### src/rtl/bit_calc_serial.sv
// Digit-serial bitwise/shift unit: SLICE bits per clock through one narrow
// slice datapath, START/BUSY/DONE handshake, registered result and flag.
module bit_calc_serial #(
    parameter int WIDTH = 16,
    parameter int SLICE = 4
) (
    input  logic             CLK,
    input  logic             RST_N,
    input  logic             START,
    input  logic [2:0]       SEL,
    input  logic [WIDTH-1:0] IN1,
    input  logic [WIDTH-1:0] IN2,
    input  logic             FLG_IN,
    output logic [WIDTH-1:0] OUT,
    output logic             FLG_OUT,
    output logic             BUSY,
    output logic             DONE
);

    localparam int N  = WIDTH / SLICE;
    localparam int CW = (N > 1) ? $clog2(N) : 1;
    localparam logic [CW-1:0] LAST = CW'(N - 1);

    if ((WIDTH % SLICE) != 0 || WIDTH < SLICE || SLICE < 1) begin : g_bad_cfg
        $error("bit_calc_serial: WIDTH must be a nonzero multiple of SLICE");
    end

    localparam logic [1:0] S_IDLE = 2'd0;
    localparam logic [1:0] S_RUN  = 2'd1;
    localparam logic [1:0] S_DONE = 2'd2;

    localparam logic [2:0] OP_PASS = 3'b000;
    localparam logic [2:0] OP_OR   = 3'b001;
    localparam logic [2:0] OP_AND  = 3'b010;
    localparam logic [2:0] OP_XOR  = 3'b011;
    localparam logic [2:0] OP_NOT  = 3'b100;
    localparam logic [2:0] OP_ANDN = 3'b101;
    localparam logic [2:0] OP_SHL  = 3'b110;
    localparam logic [2:0] OP_SHR  = 3'b111;

    logic [1:0]       state;
    logic [CW-1:0]    cnt;
    logic [2:0]       sel_q;
    logic [WIDTH-1:0] a_q;
    logic [WIDTH-1:0] b_q;
    logic [WIDTH-1:0] res;
    logic             carry;
    logic             zacc;

    logic [CW-1:0]    idx;
    int               base;
    logic [SLICE-1:0] a_s;
    logic [SLICE-1:0] b_s;
    logic [SLICE-1:0] r_s;
    logic             carry_nx;
    logic             zacc_nx;
    logic             flg_nx;
    logic [WIDTH-1:0] res_nx;

    always_comb begin
        // SHR walks MSB slice first so the carry moves downward
        idx = (sel_q == OP_SHR) ? (LAST - cnt) : cnt;
        base = int'(idx) * SLICE;
        a_s = a_q[base +: SLICE];
        b_s = b_q[base +: SLICE];
        r_s = '0;
        carry_nx = carry;
        unique case (sel_q)
            OP_PASS: r_s = b_s;
            OP_OR:   r_s = a_s | b_s;
            OP_AND:  r_s = a_s & b_s;
            OP_XOR:  r_s = a_s ^ b_s;
            OP_NOT:  r_s = ~b_s;
            OP_ANDN: r_s = a_s & ~b_s;
            OP_SHL: begin
                r_s = (b_s << 1) | SLICE'(carry);
                carry_nx = b_s[SLICE-1];
            end
            OP_SHR: begin
                r_s = (b_s >> 1) | (SLICE'(carry) << (SLICE - 1));
                carry_nx = b_s[0];
            end
            default: r_s = '0;
        endcase
        zacc_nx = zacc & (r_s == '0);
        res_nx = res;
        res_nx[base +: SLICE] = r_s;
        // Pass keeps FLG_IN in the untouched carry register
        unique case (sel_q)
            OP_PASS:        flg_nx = carry;
            OP_OR:          flg_nx = 1'b1;
            OP_SHL, OP_SHR: flg_nx = carry_nx;
            default:        flg_nx = zacc_nx;
        endcase
    end

    always_ff @(posedge CLK or negedge RST_N) begin
        if (!RST_N) begin
            state   <= S_IDLE;
            cnt     <= '0;
            sel_q   <= '0;
            a_q     <= '0;
            b_q     <= '0;
            res     <= '0;
            carry   <= 1'b0;
            zacc    <= 1'b1;
            OUT     <= '0;
            FLG_OUT <= 1'b0;
        end else begin
            unique case (state)
                S_IDLE: begin
                    if (START) begin
                        sel_q <= SEL;
                        a_q   <= IN1;
                        b_q   <= IN2;
                        carry <= FLG_IN;
                        cnt   <= '0;
                        zacc  <= 1'b1;
                        res   <= '0;
                        state <= S_RUN;
                    end
                end
                S_RUN: begin
                    res   <= res_nx;
                    carry <= carry_nx;
                    zacc  <= zacc_nx;
                    if (cnt == LAST) begin
                        cnt     <= '0;
                        OUT     <= res_nx;
                        FLG_OUT <= flg_nx;
                        state   <= S_DONE;
                    end else begin
                        cnt <= cnt + CW'(1);
                    end
                end
                S_DONE: state <= S_IDLE;
                default: state <= S_IDLE;
            endcase
        end
    end

    assign BUSY = (state != S_IDLE);
    assign DONE = (state == S_DONE);

endmodule

### config.mk
export PLATFORM = ihp-sg13g2
export DESIGN_NAME = bit_calc_serial
export DESIGN_NICKNAME = d
export VERILOG_FILES = /design/src/rtl/bit_calc_serial.sv
export SDC_FILE = /design/constraint.sdc
export NUM_CORES = 1
export LEC_CHECK = 0
export BUFFER_PORTS_ARGS = -buffer_cell sg13g2_buf_2
export CAP_MARGIN = 20
export CORE_ASPECT_RATIO = 0.6
export CORE_MARGIN = 20
export CORE_UTILIZATION = 29
export DETAILED_ROUTE_END_ITERATION = 8
export PLACE_DENSITY = 0.55
export SKIP_CTS_REPAIR_TIMING = 1
export SLEW_MARGIN = 25
export SYNTH_ARGS = -nofsm -noshare
export SYNTH_HDL_FRONTEND = slang
export SYNTH_SLANG_ARGS = --single-unit
### constraint.sdc
create_clock -name CLK -period 2.5 [get_ports CLK]
set_input_delay 0.125 -clock CLK [delete_from_list [all_inputs] [get_ports CLK]]
set_output_delay 0.125 -clock CLK [all_outputs]
set_load 0.01 [all_outputs]
# Word-level counts from Yosys, hierarchy flattened
# Index checks and enable logic that the tools add are counted.
# totals
regBits	74
output_inout_bits	19
input_bits	39
elab_cells	64
# classes
bitwise	8
reduce_logical	10
add_sub_neg	3
n_shift	4
mux	17
eq_ne	12
# ops
operator	count
$neg A4 Y33	1
$shift A4 B33 Y16 const A	1
$shiftx A4 B33 Y16	1
$pmux W16 S2	1
$pmux W4 S8	1
$shiftx A16 B5 Y4	2
$bwmux W16	1
$mux W16	1
$eq A3 B3 Y1 const B	4
$mux W2	5
$and A4 B4 Y4	2
$pmux W2 S2	2
$reduce_and A2 Y1	4
$eq A3 B2 Y1 const B	2
$pmux W1 S2	3
$eq A2 B2 Y1 const B	2
$logic_not A4 Y1	1
$ne A2 B2 Y1 const B	2
$not A4 Y4	1
$or A3 B4 Y4	1
$or A4 B1 Y4	1
$or A4 B4 Y4	1
$reduce_bool A2 Y1	2
$xor A4 B4 Y4	1
other kinds (10)	11

# Depth between registers and ports, before layout
# Gate-level depths: netlist (run 1).
# depth
word_depth	9
depth_mapped	13
mapped_depth_nobuf	9

# Worst setup path before layout (run 1)
# Ideal clock, no wire load.
# synth_timing
kind	reg2reg
startpoint	reg sel_q[0]
endpoint	reg OUT[15]
arrival_ns	1.505
required_time_ns	2.382
stages_incl_launch_ff	14
slack_ns	0.877
setup_time_ns	0.118
cell_sequence	dfrbpq_1 > buf_8 > nand3_1 > buf_4 > buf_8 > nand3_1 > nand4_1 > or4_1 > o21ai_1 > nand4_1 > o21ai_1 > buf_4 > mux2_1 > mux2_1
# synth_via
elab_chain_len	8
elab_cells_between_ends	23
cone_classes	add/sub: 1; eq/ne: 7; shift: 4; mux: 3; bitwise: 7; reduce/logical: 1
# synth_lines
element	line_no	rtl
start, declared	43	logic [2:0] sel_q;
start signal, assigned	101	sel_q <= '0;
start signal, assigned	113	sel_q <= SEL;
$eq A3 B3 Y1	62, 68	
$mux W2	62	idx = (sel_q == OP_SHR) ? (LAST - cnt) : cnt;
$shiftx A16 B5 Y4	65	b_s = b_q[base +: SLICE];
$not A4 Y4	73, 74	
$and A4 B4 Y4	74	OP_ANDN: r_s = a_s & ~b_s;
$pmux W4 S8	68	unique case (sel_q)
$shiftx A4 B33 Y16	87	res_nx[base +: SLICE] = r_s;
$bwmux W16 (*)	87	
end signal, assigned	129	OUT <= res_nx;
end, declared	14	output logic [WIDTH-1:0] OUT,
# Every way passes the cells marked *; elsewhere a longest branch is shown, timed or not.
# A chain may end at the register's enable or synchronous reset.

# Worst setup path in the final report (run 1)
# layout_timing
startpoint	reg sel_q[1]
endpoint	reg FLG_OUT
# layout_via
elab_chain_len	9
elab_cells_between_ends	24
cone_classes	eq/ne: 7; shift: 2; mux: 4; bitwise: 8; reduce/logical: 3
# layout_lines
element	line_no	rtl
$eq A3 B3 Y1	62, 68, 89	
$mux W2	62	
$shiftx A16 B5 Y4	65	
$not A4 Y4	73, 74	
$and A4 B4 Y4	74	
$pmux W4 S8	68	
$logic_not A4 Y1	85	zacc_nx = zacc & (r_s == '0);
$and A1 B1 Y1	85	
$pmux W1 S3 (*)	89	unique case (sel_q)
end signal, assigned	130	FLG_OUT <= flg_nx;
end, declared	15	output logic FLG_OUT,
# Marks and branches as above.

==> flow_metrics.tcl, run 1 <==
set metrics [dict create \
    status "finished, violations left" \
    violations "max-fanout violations" \
    maxCapViolations 0 \
    skew_ns 0.006561 \
    ir_worst_vdd_mv 6.029 \
    synth_warnings 1 \
    synth_nets 441 \
    portBuffers 57 \
    antenna_found_initial 0 \
    path_max_fanout 8 \
    crit_required_ns 2.68 \
    slew_violations 0 \
    die_w_um 245.6 \
    wl_um 15590 \
    rrSetupSlack_ns 0.39 \
    syn_inst 402 \
    placementRows 31 \
    grt_pass1_wl_um 23890 \
    maxSlewHeadroom_pct 79.75 \
    critPathKind "flip-flop to flip-flop" \
    place_hpwl_um 12390 \
    start_util_pct 30.62 \
    tns_ns 0 \
    worstMarginPinSlew_ns 0.5077 \
    dr.pass1.iters 4 \
    clock-sinks 74 \
    vias 3252 \
    rsz0062_at_grt "false" \
    dieArea_sq_mm 0.04011 \
    place_area_sq_mm 0.007844 \
    h-tree-depth 4 \
    syn_area_per_cell_sq_um 18.29 \
    drt_iter0_drc 125 \
    ios 58 \
    fin_cells 496 \
    hold_viol 0 \
    gp_congestion 0.4999 \
    p_leak_nw 1013 \
    cts_buffers 17 \
    fp.coreArea_sq_mm 0.02402 \
    fin_area_sq_mm 0.008691 \
    grt_pass1_vias 3506 \
    drive_gt1_share_pct 15.93 \
    ys.flop_type "dfrbpq_1" \
    grt_max_degree 17 \
    fin_crit_sh_pct 84.25 \
    drc 0 \
    syn_area_sq_mm 0.007354 \
    antennaDiodeCount 0 \
    die_y_um 163.3 \
    period_minus_slack_ns 2.106 \
    grt_overflow_total 0 \
    cts_buffer_depth 2 \
    cts.reportedPaths.clkPinSlew_ns 0.03 \
    drv_fanout 1 \
    hold_class "primary input to flip-flop" \
    p_per_area_mw_per_mm2 717.6 \
    ys_ff_latch 74 \
    fin_nets 531 \
    cp-end-kind "flip-flop" \
    placedCellCount 469 \
    max_freq_mhz 474.8 \
    tap_cells 0 \
    clk_latency_ns 0.30 \
    syn_to_final_growth_pct 18.18 \
    grt_usage_pct 5.301 \
    cp_data_arrival_time_ns 2.29 \
    drtAntennaViolNets 0 \
    cts_root_buf "buf_8" \
    ys_seq_area_share_pct 49.30 \
    cts_tree "done" \
    drt-wirelength-per-cell_um 31.43 \
    setup_viol 0 \
    viasPerCell 6.556 \
    synth.distinct_cells 32 \
    cp-start-kind "flip-flop" \
]
-- cells by family after synthesis --
family | after synthesis | synth area share [%]
xor+xnor | 1 | 0.1974
compound gates | 74 | 9.910
buf+inv | 55 | 6.268
flops | 74 | 49.30
simple gates | 130 | 15.92
mux | 68 | 18.41
-- per-layer routing --
layer	vias up	GRT usage [%]	wire, um
Metal1	1687	-	-
Metal2	1508	10.84	6904
Metal3	55	10.34	8413
Metal4	2	0.01120	244
Metal5	-	0	27
-- registers in the layout, indices dropped and copies added (netlist names), 2 cells and up --
name	flops
OUT	16
b_q	16
state	2
sel_q	3
res	16
cnt	2
a_q	16
-- cell type report --
| cell class | count | area [sq um] |
|---|---|---|
| fill | 1520 | 15330 |
| sequential | 74 | 3625 |
| multi-input combinational | 273 | 3268 |
| timing repair buffer | 104 | 896.3 |
| clock buffer | 17 | 749.3 |
| inverter | 22 | 119.8 |
| clock inverter | 6 | 32.66 |
-- synthesized netlist by cell type (3+ instances only) --
master / instances / area [sq um]
dfrbpq_1: 74 / 3625
mux2_1: 62 / 1125
o21ai_1: 37 / 335.7
nand2_1: 34 / 246.8
nand3_1: 29 / 263.1
inv_1: 22 / 119.8
a22oi_1: 18 / 195.3
buf_1: 17 / 123.4
nor2_1: 17 / 123.4
a21oi_1: 13 / 117.9
nand4_1: 11 / 119.8
nor3_1: 11 / 99.79
buf_4: 8 / 116.1
buf_2: 6 / 54.43
mux4_1: 6 / 228.6
nor2b_1: 6 / 54.43
a21o_1: 4 / 50.80
or2_1: 4 / 36.29
and2_1: 3 / 27.22
nor4_1: 3 / 32.66
-- cell usage in the layout (no fill, tap or decap), types with 2 or more instances in the layout --
master	Yosys	layout
mux4_1	6	6
nor4_1	3	3
nor2_1	17	17
and4_1	2	2
and2_1	3	3
a21oi_1	13	13
a21o_1	4	4
a221oi_1	2	2
and3_1	2	2
or4_1	2	2
dfrbpq_1	74	74
a22oi_1	18	18
buf_2	6	58
dlygate4sd3_1	0	4
or2_1	4	4
nand3_1	29	29
o21ai_1	37	37
nand2_1	34	34
nand4_1	11	11
buf_16	0	16
nor2b_1	6	6
buf_1	17	42
inv_1	22	28
nor3_1	11	11
mux2_1	62	62
-- report_power, final --
group          switching, mW  internal, mW
logic                   1.23          1.03
clock network          0.406         0.964
registers              0.264          2.34
total                   1.90          4.33
-- path summary, 6_finish.rpt --
path                            startpoint  endpoint  cells past startpoint
worst max register to register    sel_q[1]   FLG_OUT                     11
min in group asynchronous            RST_N   OUT[11]                      1
max in group asynchronous            RST_N    OUT[0]                      4
worst min register to register        zacc      zacc                      2
worst max-delay path              sel_q[1]   FLG_OUT                     11
worst min-delay path               IN2[14]   b_q[14]                      2
-- stage by stage --
step                power, mW  hold WS (ns)  worst slack (ns)  util, %
floorplan               4.317        0.2220            0.8769        -
global placement        4.824        0.2819            0.4846    32.66
detailed placement      4.863        0.2766            0.4291    32.66
CTS                     6.261    -0.0008985            0.4131    35.91
global route            6.590      0.002028            0.2380    36.19
finish                  6.237       0.02054            0.3938    36.19
-- worst max-delay path, cell delays in order, from the launching register on --
cell and delay [ns]:
dfrbpq_1 0.26, nand3_1 0.23, buf_1 0.20, buf_2 0.16, mux4_1 0.12, mux2_1 0.16
or2_1 0.12, a221oi_1 0.13, or4_1 0.25, nand2_1 0.10, nor3_2 0.11, a21o_1 0.13
(Power assumes the default switching activity.)
==> run 2: changes to the inputs <==
ABC_AREA = 1   (was not set)
PLACE_DENSITY = 0.57   (was 0.55)
clock period = 1.76 ns   (was 2.5 ns; I/O delays follow)
==> run 2 against run 1 <==
  * Critical path type unchanged
  * The flow finishes with violations (negative hold slack, max-fanout violations, negative setup slack)
  * Count of clock-buffer cells in the layout stayed put
  * First-iteration DRC count is 15% higher
  * Cell area is 3.3% higher
  * Sequential share of layout area is 1.3 points lower
  * Largest cell class unchanged
  * Hold slack worse by 0.042 ns
  * Wire length is 1.5% lower
  * Register-to-register slack worse by 0.41 ns
  * Clock skew is 0.018 ns higher
  * Area after synthesis is 8.8% lower
==> flow_metrics.tcl, run 2 <==
set metrics [dict create \
    drtAntennaViolNets 0 \
    start_util_pct 30.21 \
    ys_ff_latch 74 \
    fin_nets 628 \
    fin_area_sq_mm 0.008978 \
    syn_to_final_growth_pct 33.80 \
    cp-start-kind "flip-flop" \
    use_metal4_pct 0 \
    crit_required_ns 1.94 \
    layout_commonest_cell "nand2_1" \
    reg2regPathDepth 17 \
    maxSlewHeadroom_pct 89.77 \
    h-tree-depth 4 \
    wl_um 15360 \
    dr.pass1.iters 4 \
    drc 0 \
    cts.reportedPaths.clkPinSlew_ns 0.03 \
    grt_usage_pct 5.575 \
    tap_cells 0 \
    portBuffers 57 \
    cts_root_buf "buf_8" \
    synth.area.top_cells "dfrbpq_1 (54%), nand2_1 (11%), o21ai_1 (7.7%), nor2_1 (5.8%), mux2_1 (5.1%)" \
    place_hpwl_um 11910 \
    ys.flop_type "dfrbpq_1" \
    clk_latency_ns 0.31 \
    antenna_found_initial 0 \
    gp_congestion 0.5031 \
    synth_nets 468 \
    netlist.area_leader.share_pct 54.03 \
    die_y_um 157.8 \
    rr_endpoint "zacc" \
    maxCapViolations 0 \
    synth_most_common_cell "nand2_1" \
    grt_overflow_total 0 \
    cp_data_arrival_time_ns 1.95 \
    violations "negative hold slack, max-fanout violations, negative setup slack" \
    grt_max_degree 17 \
    holdPathEnd "b_q[4]" \
    setup_viol 3 \
    synth.distinct_cells 25 \
    drt_iter0_drc 144 \
    drt-wirelength-per-cell_um 25.90 \
    use_metal3_pct 11.24 \
    ios 58 \
    drv_fanout 1 \
    grt_pass1_wl_um 23050 \
    timing.rr.start "sel_q[2]" \
    cts_buffer_depth 2 \
    synth_top_area_cell "dfrbpq_1" \
    die_w_um 236.4 \
    drive_gt1_share_pct 22.77 \
    cts_tree "done" \
    period_minus_slack_ns 1.772 \
    synth_warnings 1 \
    cp-end-kind "flip-flop" \
    syn_area_per_cell_sq_um 15.64 \
    place_area_sq_mm 0.007472 \
    fin_crit_sh_pct 100.7 \
    placementRows 30 \
    rsz0062_at_grt "true" \
    cts_buffers 17 \
    fin_util_pct 40.42 \
    hold_viol 8 \
    critPathKind "flip-flop to flip-flop" \
    ys_seq_area_share_pct 54.03 \
    viasPerCell 5.627 \
    busiest_layer "Metal3" \
    hold_slack_ns -0.02165 \
    hp-start "IN2[4]" \
    status "finished, violations left" \
    vias 3337 \
    most-common-layout-cells "nand2_1 (85), dfrbpq_1 (71), buf_2 (65)" \
    ys_top_cells_by_count "nand2_1 (105), dfrbpq_1 (74), o21ai_1 (57)" \
    rrSetupSlack_ns -0.01 \
    grt_pass1_vias 3554 \
    dieArea_sq_mm 0.03730 \
    antennaDiodeCount 0 \
    timing.final.ws_setup_ns -0.01188 \
    syn_area_sq_mm 0.006710 \
    tns_ns -0.01890 \
    worstMarginPinSlew_ns 0.2565 \
    wl_metal2_um 6929 \
    route.metal3.wl_um 8266 \
    hold_class "primary input to flip-flop" \
    wl_metal4_um 160 \
    clock-sinks 74 \
    slew_violations 0 \
    fp.coreArea_sq_mm 0.02221 \
    path_max_fanout 3 \
    syn_inst 429 \
    max_freq_mhz 564.4 \
    skew_ns 0.02454 \
    grt_util_metal2_pct 10.95 \
    hold_depth 3 \
]
[run 2: logic make-up (layout without fill, tap and decap cells)]
group           Yosys count  count (layout)  share of synthesized area (%)
simple gates            200             200                          23.15
compound gates           85              85                          11.63
xor+xnor                  2               2                         0.4327
buf+inv                  49             213                          5.625
mux                      19              19                          5.138
flops                    74              74                          54.03
[run 2: cell type report]
class,count,area (sq um)
clock buffers,17,749.3
clock inverters,6,32.66
fillers,1397,13230
inverters,33,194.1
multi-input cells,306,2830
flip-flops and latches,74,3631
repair buffers,157,1540
[run 2: critical path, stage by stage (launching register included)]
cell	delay, ns
dfrbpq_2	0.18
buf_1	0.08
nand2_1	0.08
nor2_2	0.09
buf_1	0.09
nand2_1	0.07
nand2_2	0.07
nor2_2	0.07
buf_1	0.08
a22oi_1	0.13
nand2_2	0.12
buf_8	0.10
a22oi_1	0.09
nand2_2	0.10
nor2_2	0.09
nand3_1	0.09
nand2b_1	0.06
o21ai_1	0.05
[run 2: worst max path at each step]
stage,from,endpoint,slack [ns],cells after the start
floorplan,sel_q[0],FLG_OUT,0.09,12
global placement,sel_q[1],res[6],-0.06,12
detailed placement,sel_q[1],res[12],-0.13,17
CTS,sel_q[1],res[12],-0.14,17
global route,sel_q[2],res[7],-0.14,14
finish,sel_q[2],zacc,-0.01,17
[run 2: stage by stage]
stage               setup slack, ns  hold slack [ns]  std cells
floorplan                   0.09143           0.1850        429
global placement           -0.06047           0.2638        528
detailed placement          -0.1286           0.2690        528
CTS                         -0.1382         -0.05257        551
global route                -0.1380        0.0002356        593
finish                     -0.01188         -0.02165        593
[run 2: per-layer routing]
layer   vias up  share of wire, %
Metal2     1508                45
Metal3       45                54
Metal4        0               1.0
Metal1     1784                 -
Metal5        -                 0
Power of run 2 is not shown: default switching activity piles up to over one toggle a cycle in this logic, so the estimate is an artifact.
==> run 3: changes to the inputs <==
CORE_UTILIZATION = 45   (was 29)
PLACE_DENSITY = 0.78   (was 0.57)
==> run 3 against run 2 <==
  * The run ends with max-fanout violations, negative setup slack unresolved
  * Die area decreased by 29%
  * Fmax decreased by 2.7%
  * Critical path type unchanged
  * Sequential share of layout area shrank 0.46 points
==> flow_metrics.tcl, run 3 (synthesized netlist as in run 2, its figures left out) <==
set metrics [dict create \
    tap_cells 0 \
    grt_pass1_vias 3536 \
    grt_max_degree 17 \
    crit_required_ns 1.93 \
    most-common-layout-cells "nand2_1 (87), dfrbpq_1 (72), buf_2 (67)" \
    cts_buffer_depth 2 \
    grt_pass1_wl_um 22490 \
    die_w_um 197.6 \
    antennaDiodeCount 0 \
    hold_depth 3 \
    cts_tree "done" \
    rsz0062_at_grt "true" \
    violations "max-fanout violations, negative setup slack" \
    worstMarginPinSlew_ns 0.3388 \
    drtAntennaViolNets 0 \
    cp_slowest_cell "dfrbpq_1" \
    setup_viol 8 \
    cts_buffers 17 \
    path_max_fanout 6 \
    placementRows 24 \
    layout_commonest_cell "nand2_1" \
    placedCellCount 532 \
    timing.final.ws_setup_ns -0.06176 \
    wl_um 15040 \
    drive_gt1_share_pct 22.24 \
    dieArea_sq_mm 0.02660 \
    fin_cells 598 \
    place_hpwl_um 11210 \
    maxSlewHeadroom_pct 86.49 \
    hold_viol 0 \
    reg2regPathDepth 17 \
    slowest_delay_ns 0.19 \
    slew_violations 0 \
    critPathBufInv 3 \
    die_y_um 134.6 \
    path_depth 17 \
    status "finished, violations left" \
    worstPathCellList "nand3_1, buf_4, xnor2_1, buf_1, nor2_2, nand2_2, nand2_2, nand2b_2, nand2_1, nand2_1, nor2_2, nand2_1, nor2b_2, buf_1, nand3_1, nand2b_1, o21ai_1" \
    clk_latency_ns 0.30 \
    hold_class "primary input to flip-flop" \
    cpMostUsedCell "nand2_1" \
    period_minus_slack_ns 1.822 \
    syn_to_final_growth_pct 35.26 \
    drt-wirelength-per-cell_um 25.15 \
    grt_usage_pct 7.494 \
    fin_nets 633 \
    start_util_pct 46.98 \
    nFillCells 710 \
    dr.pass1.iters 4 \
    cts_root_buf "buf_8" \
    fp.coreArea_sq_mm 0.01428 \
    gp_congestion 0.5502 \
    fin_crit_sh_pct 103.5 \
    h-tree-depth 4 \
    grt_overflow_total 0 \
    cp_data_arrival_time_ns 2.00 \
    max_freq_mhz 548.9 \
    drc 0 \
    cp-end-kind "flip-flop" \
    critical_path.top_delay_family "simple AND/OR/NAND/NOR gates" \
    clock-sinks 74 \
    vias 3455 \
    drt_iter0_drc 207 \
    drv_fanout 1 \
    cp-start-kind "flip-flop" \
    maxCapViolations 0 \
    viasPerCell 5.778 \
    portBuffers 57 \
    critPathKind "flip-flop to flip-flop" \
    antenna_found_initial 0 \
    ios 58 \
    cts.reportedPaths.clkPinSlew_ns 0.03 \
    skew_ns 0.007592 \
]
==> run 3: changes by cell type in the layout (fill, tap and decap cells not counted), sizes merged <==
cell         previous run  this run
buf                   148       144
dlygate4sd3            26        35
==> run 3: final timing paths <==
kind | start | to | slack [ns]
worst max register to register | sel_q[2] | zacc | -0.06
worst max-delay path | sel_q[2] | zacc | -0.06
worst min-delay path | FLG_IN | carry | 0.02
worst min register to register | OUT[3] | OUT[3] | 0.29
max in group asynchronous | RST_N | b_q[11] | 1.18
min in group asynchronous | RST_N | OUT[5] | 0.04
==> run 3: through the flow <==
step / setup TNS, ns / hold WS, ns / utilization (%) / worst slack [ns] / area (sq um)
after global routing: -2.265 / 0.01380 / 63.54 / -0.1784 / 9076
after global placement: 0 / 0.2671 / 52.54 / 0.02718 / 7504
after detailed placement: -0.4529 / 0.2679 / 52.54 / -0.05814 / 7504
final: -0.2244 / 0.02373 / 63.54 / -0.06176 / 9076
after floorplan: 0 / 0.1850 / - / 0.09143 / 6710
after CTS: -1.703 / -0.04574 / 58.02 / -0.1047 / 8286
==> run 3: final cells by class <==
type | instances | area [sq um] | share of cell area, %
clock buffers | 17 | 749.3 | 8.257
clock inverters | 6 | 32.66 | 0.3599
flip-flops and latches | 74 | 3629 | 39.98
inverters | 33 | 194.1 | 2.139
repair buffers | 162 | 1653 | 18.21
multi-input cells | 306 | 2818 | 31.05
==> run 3: worst min-delay path, stage by stage <==
cell and delay (ns):
buf_2 0.05, o21ai_1 0.06, o21ai_1 0.05
==> run 3: metal layers <==
layer   wire, um  global-route usage (%)
Metal3      7467                   14.09
Metal5         2                       0
Metal2      7055                   15.97
Metal4       517                  0.1035
Power of run 3 is left out for the same reason.
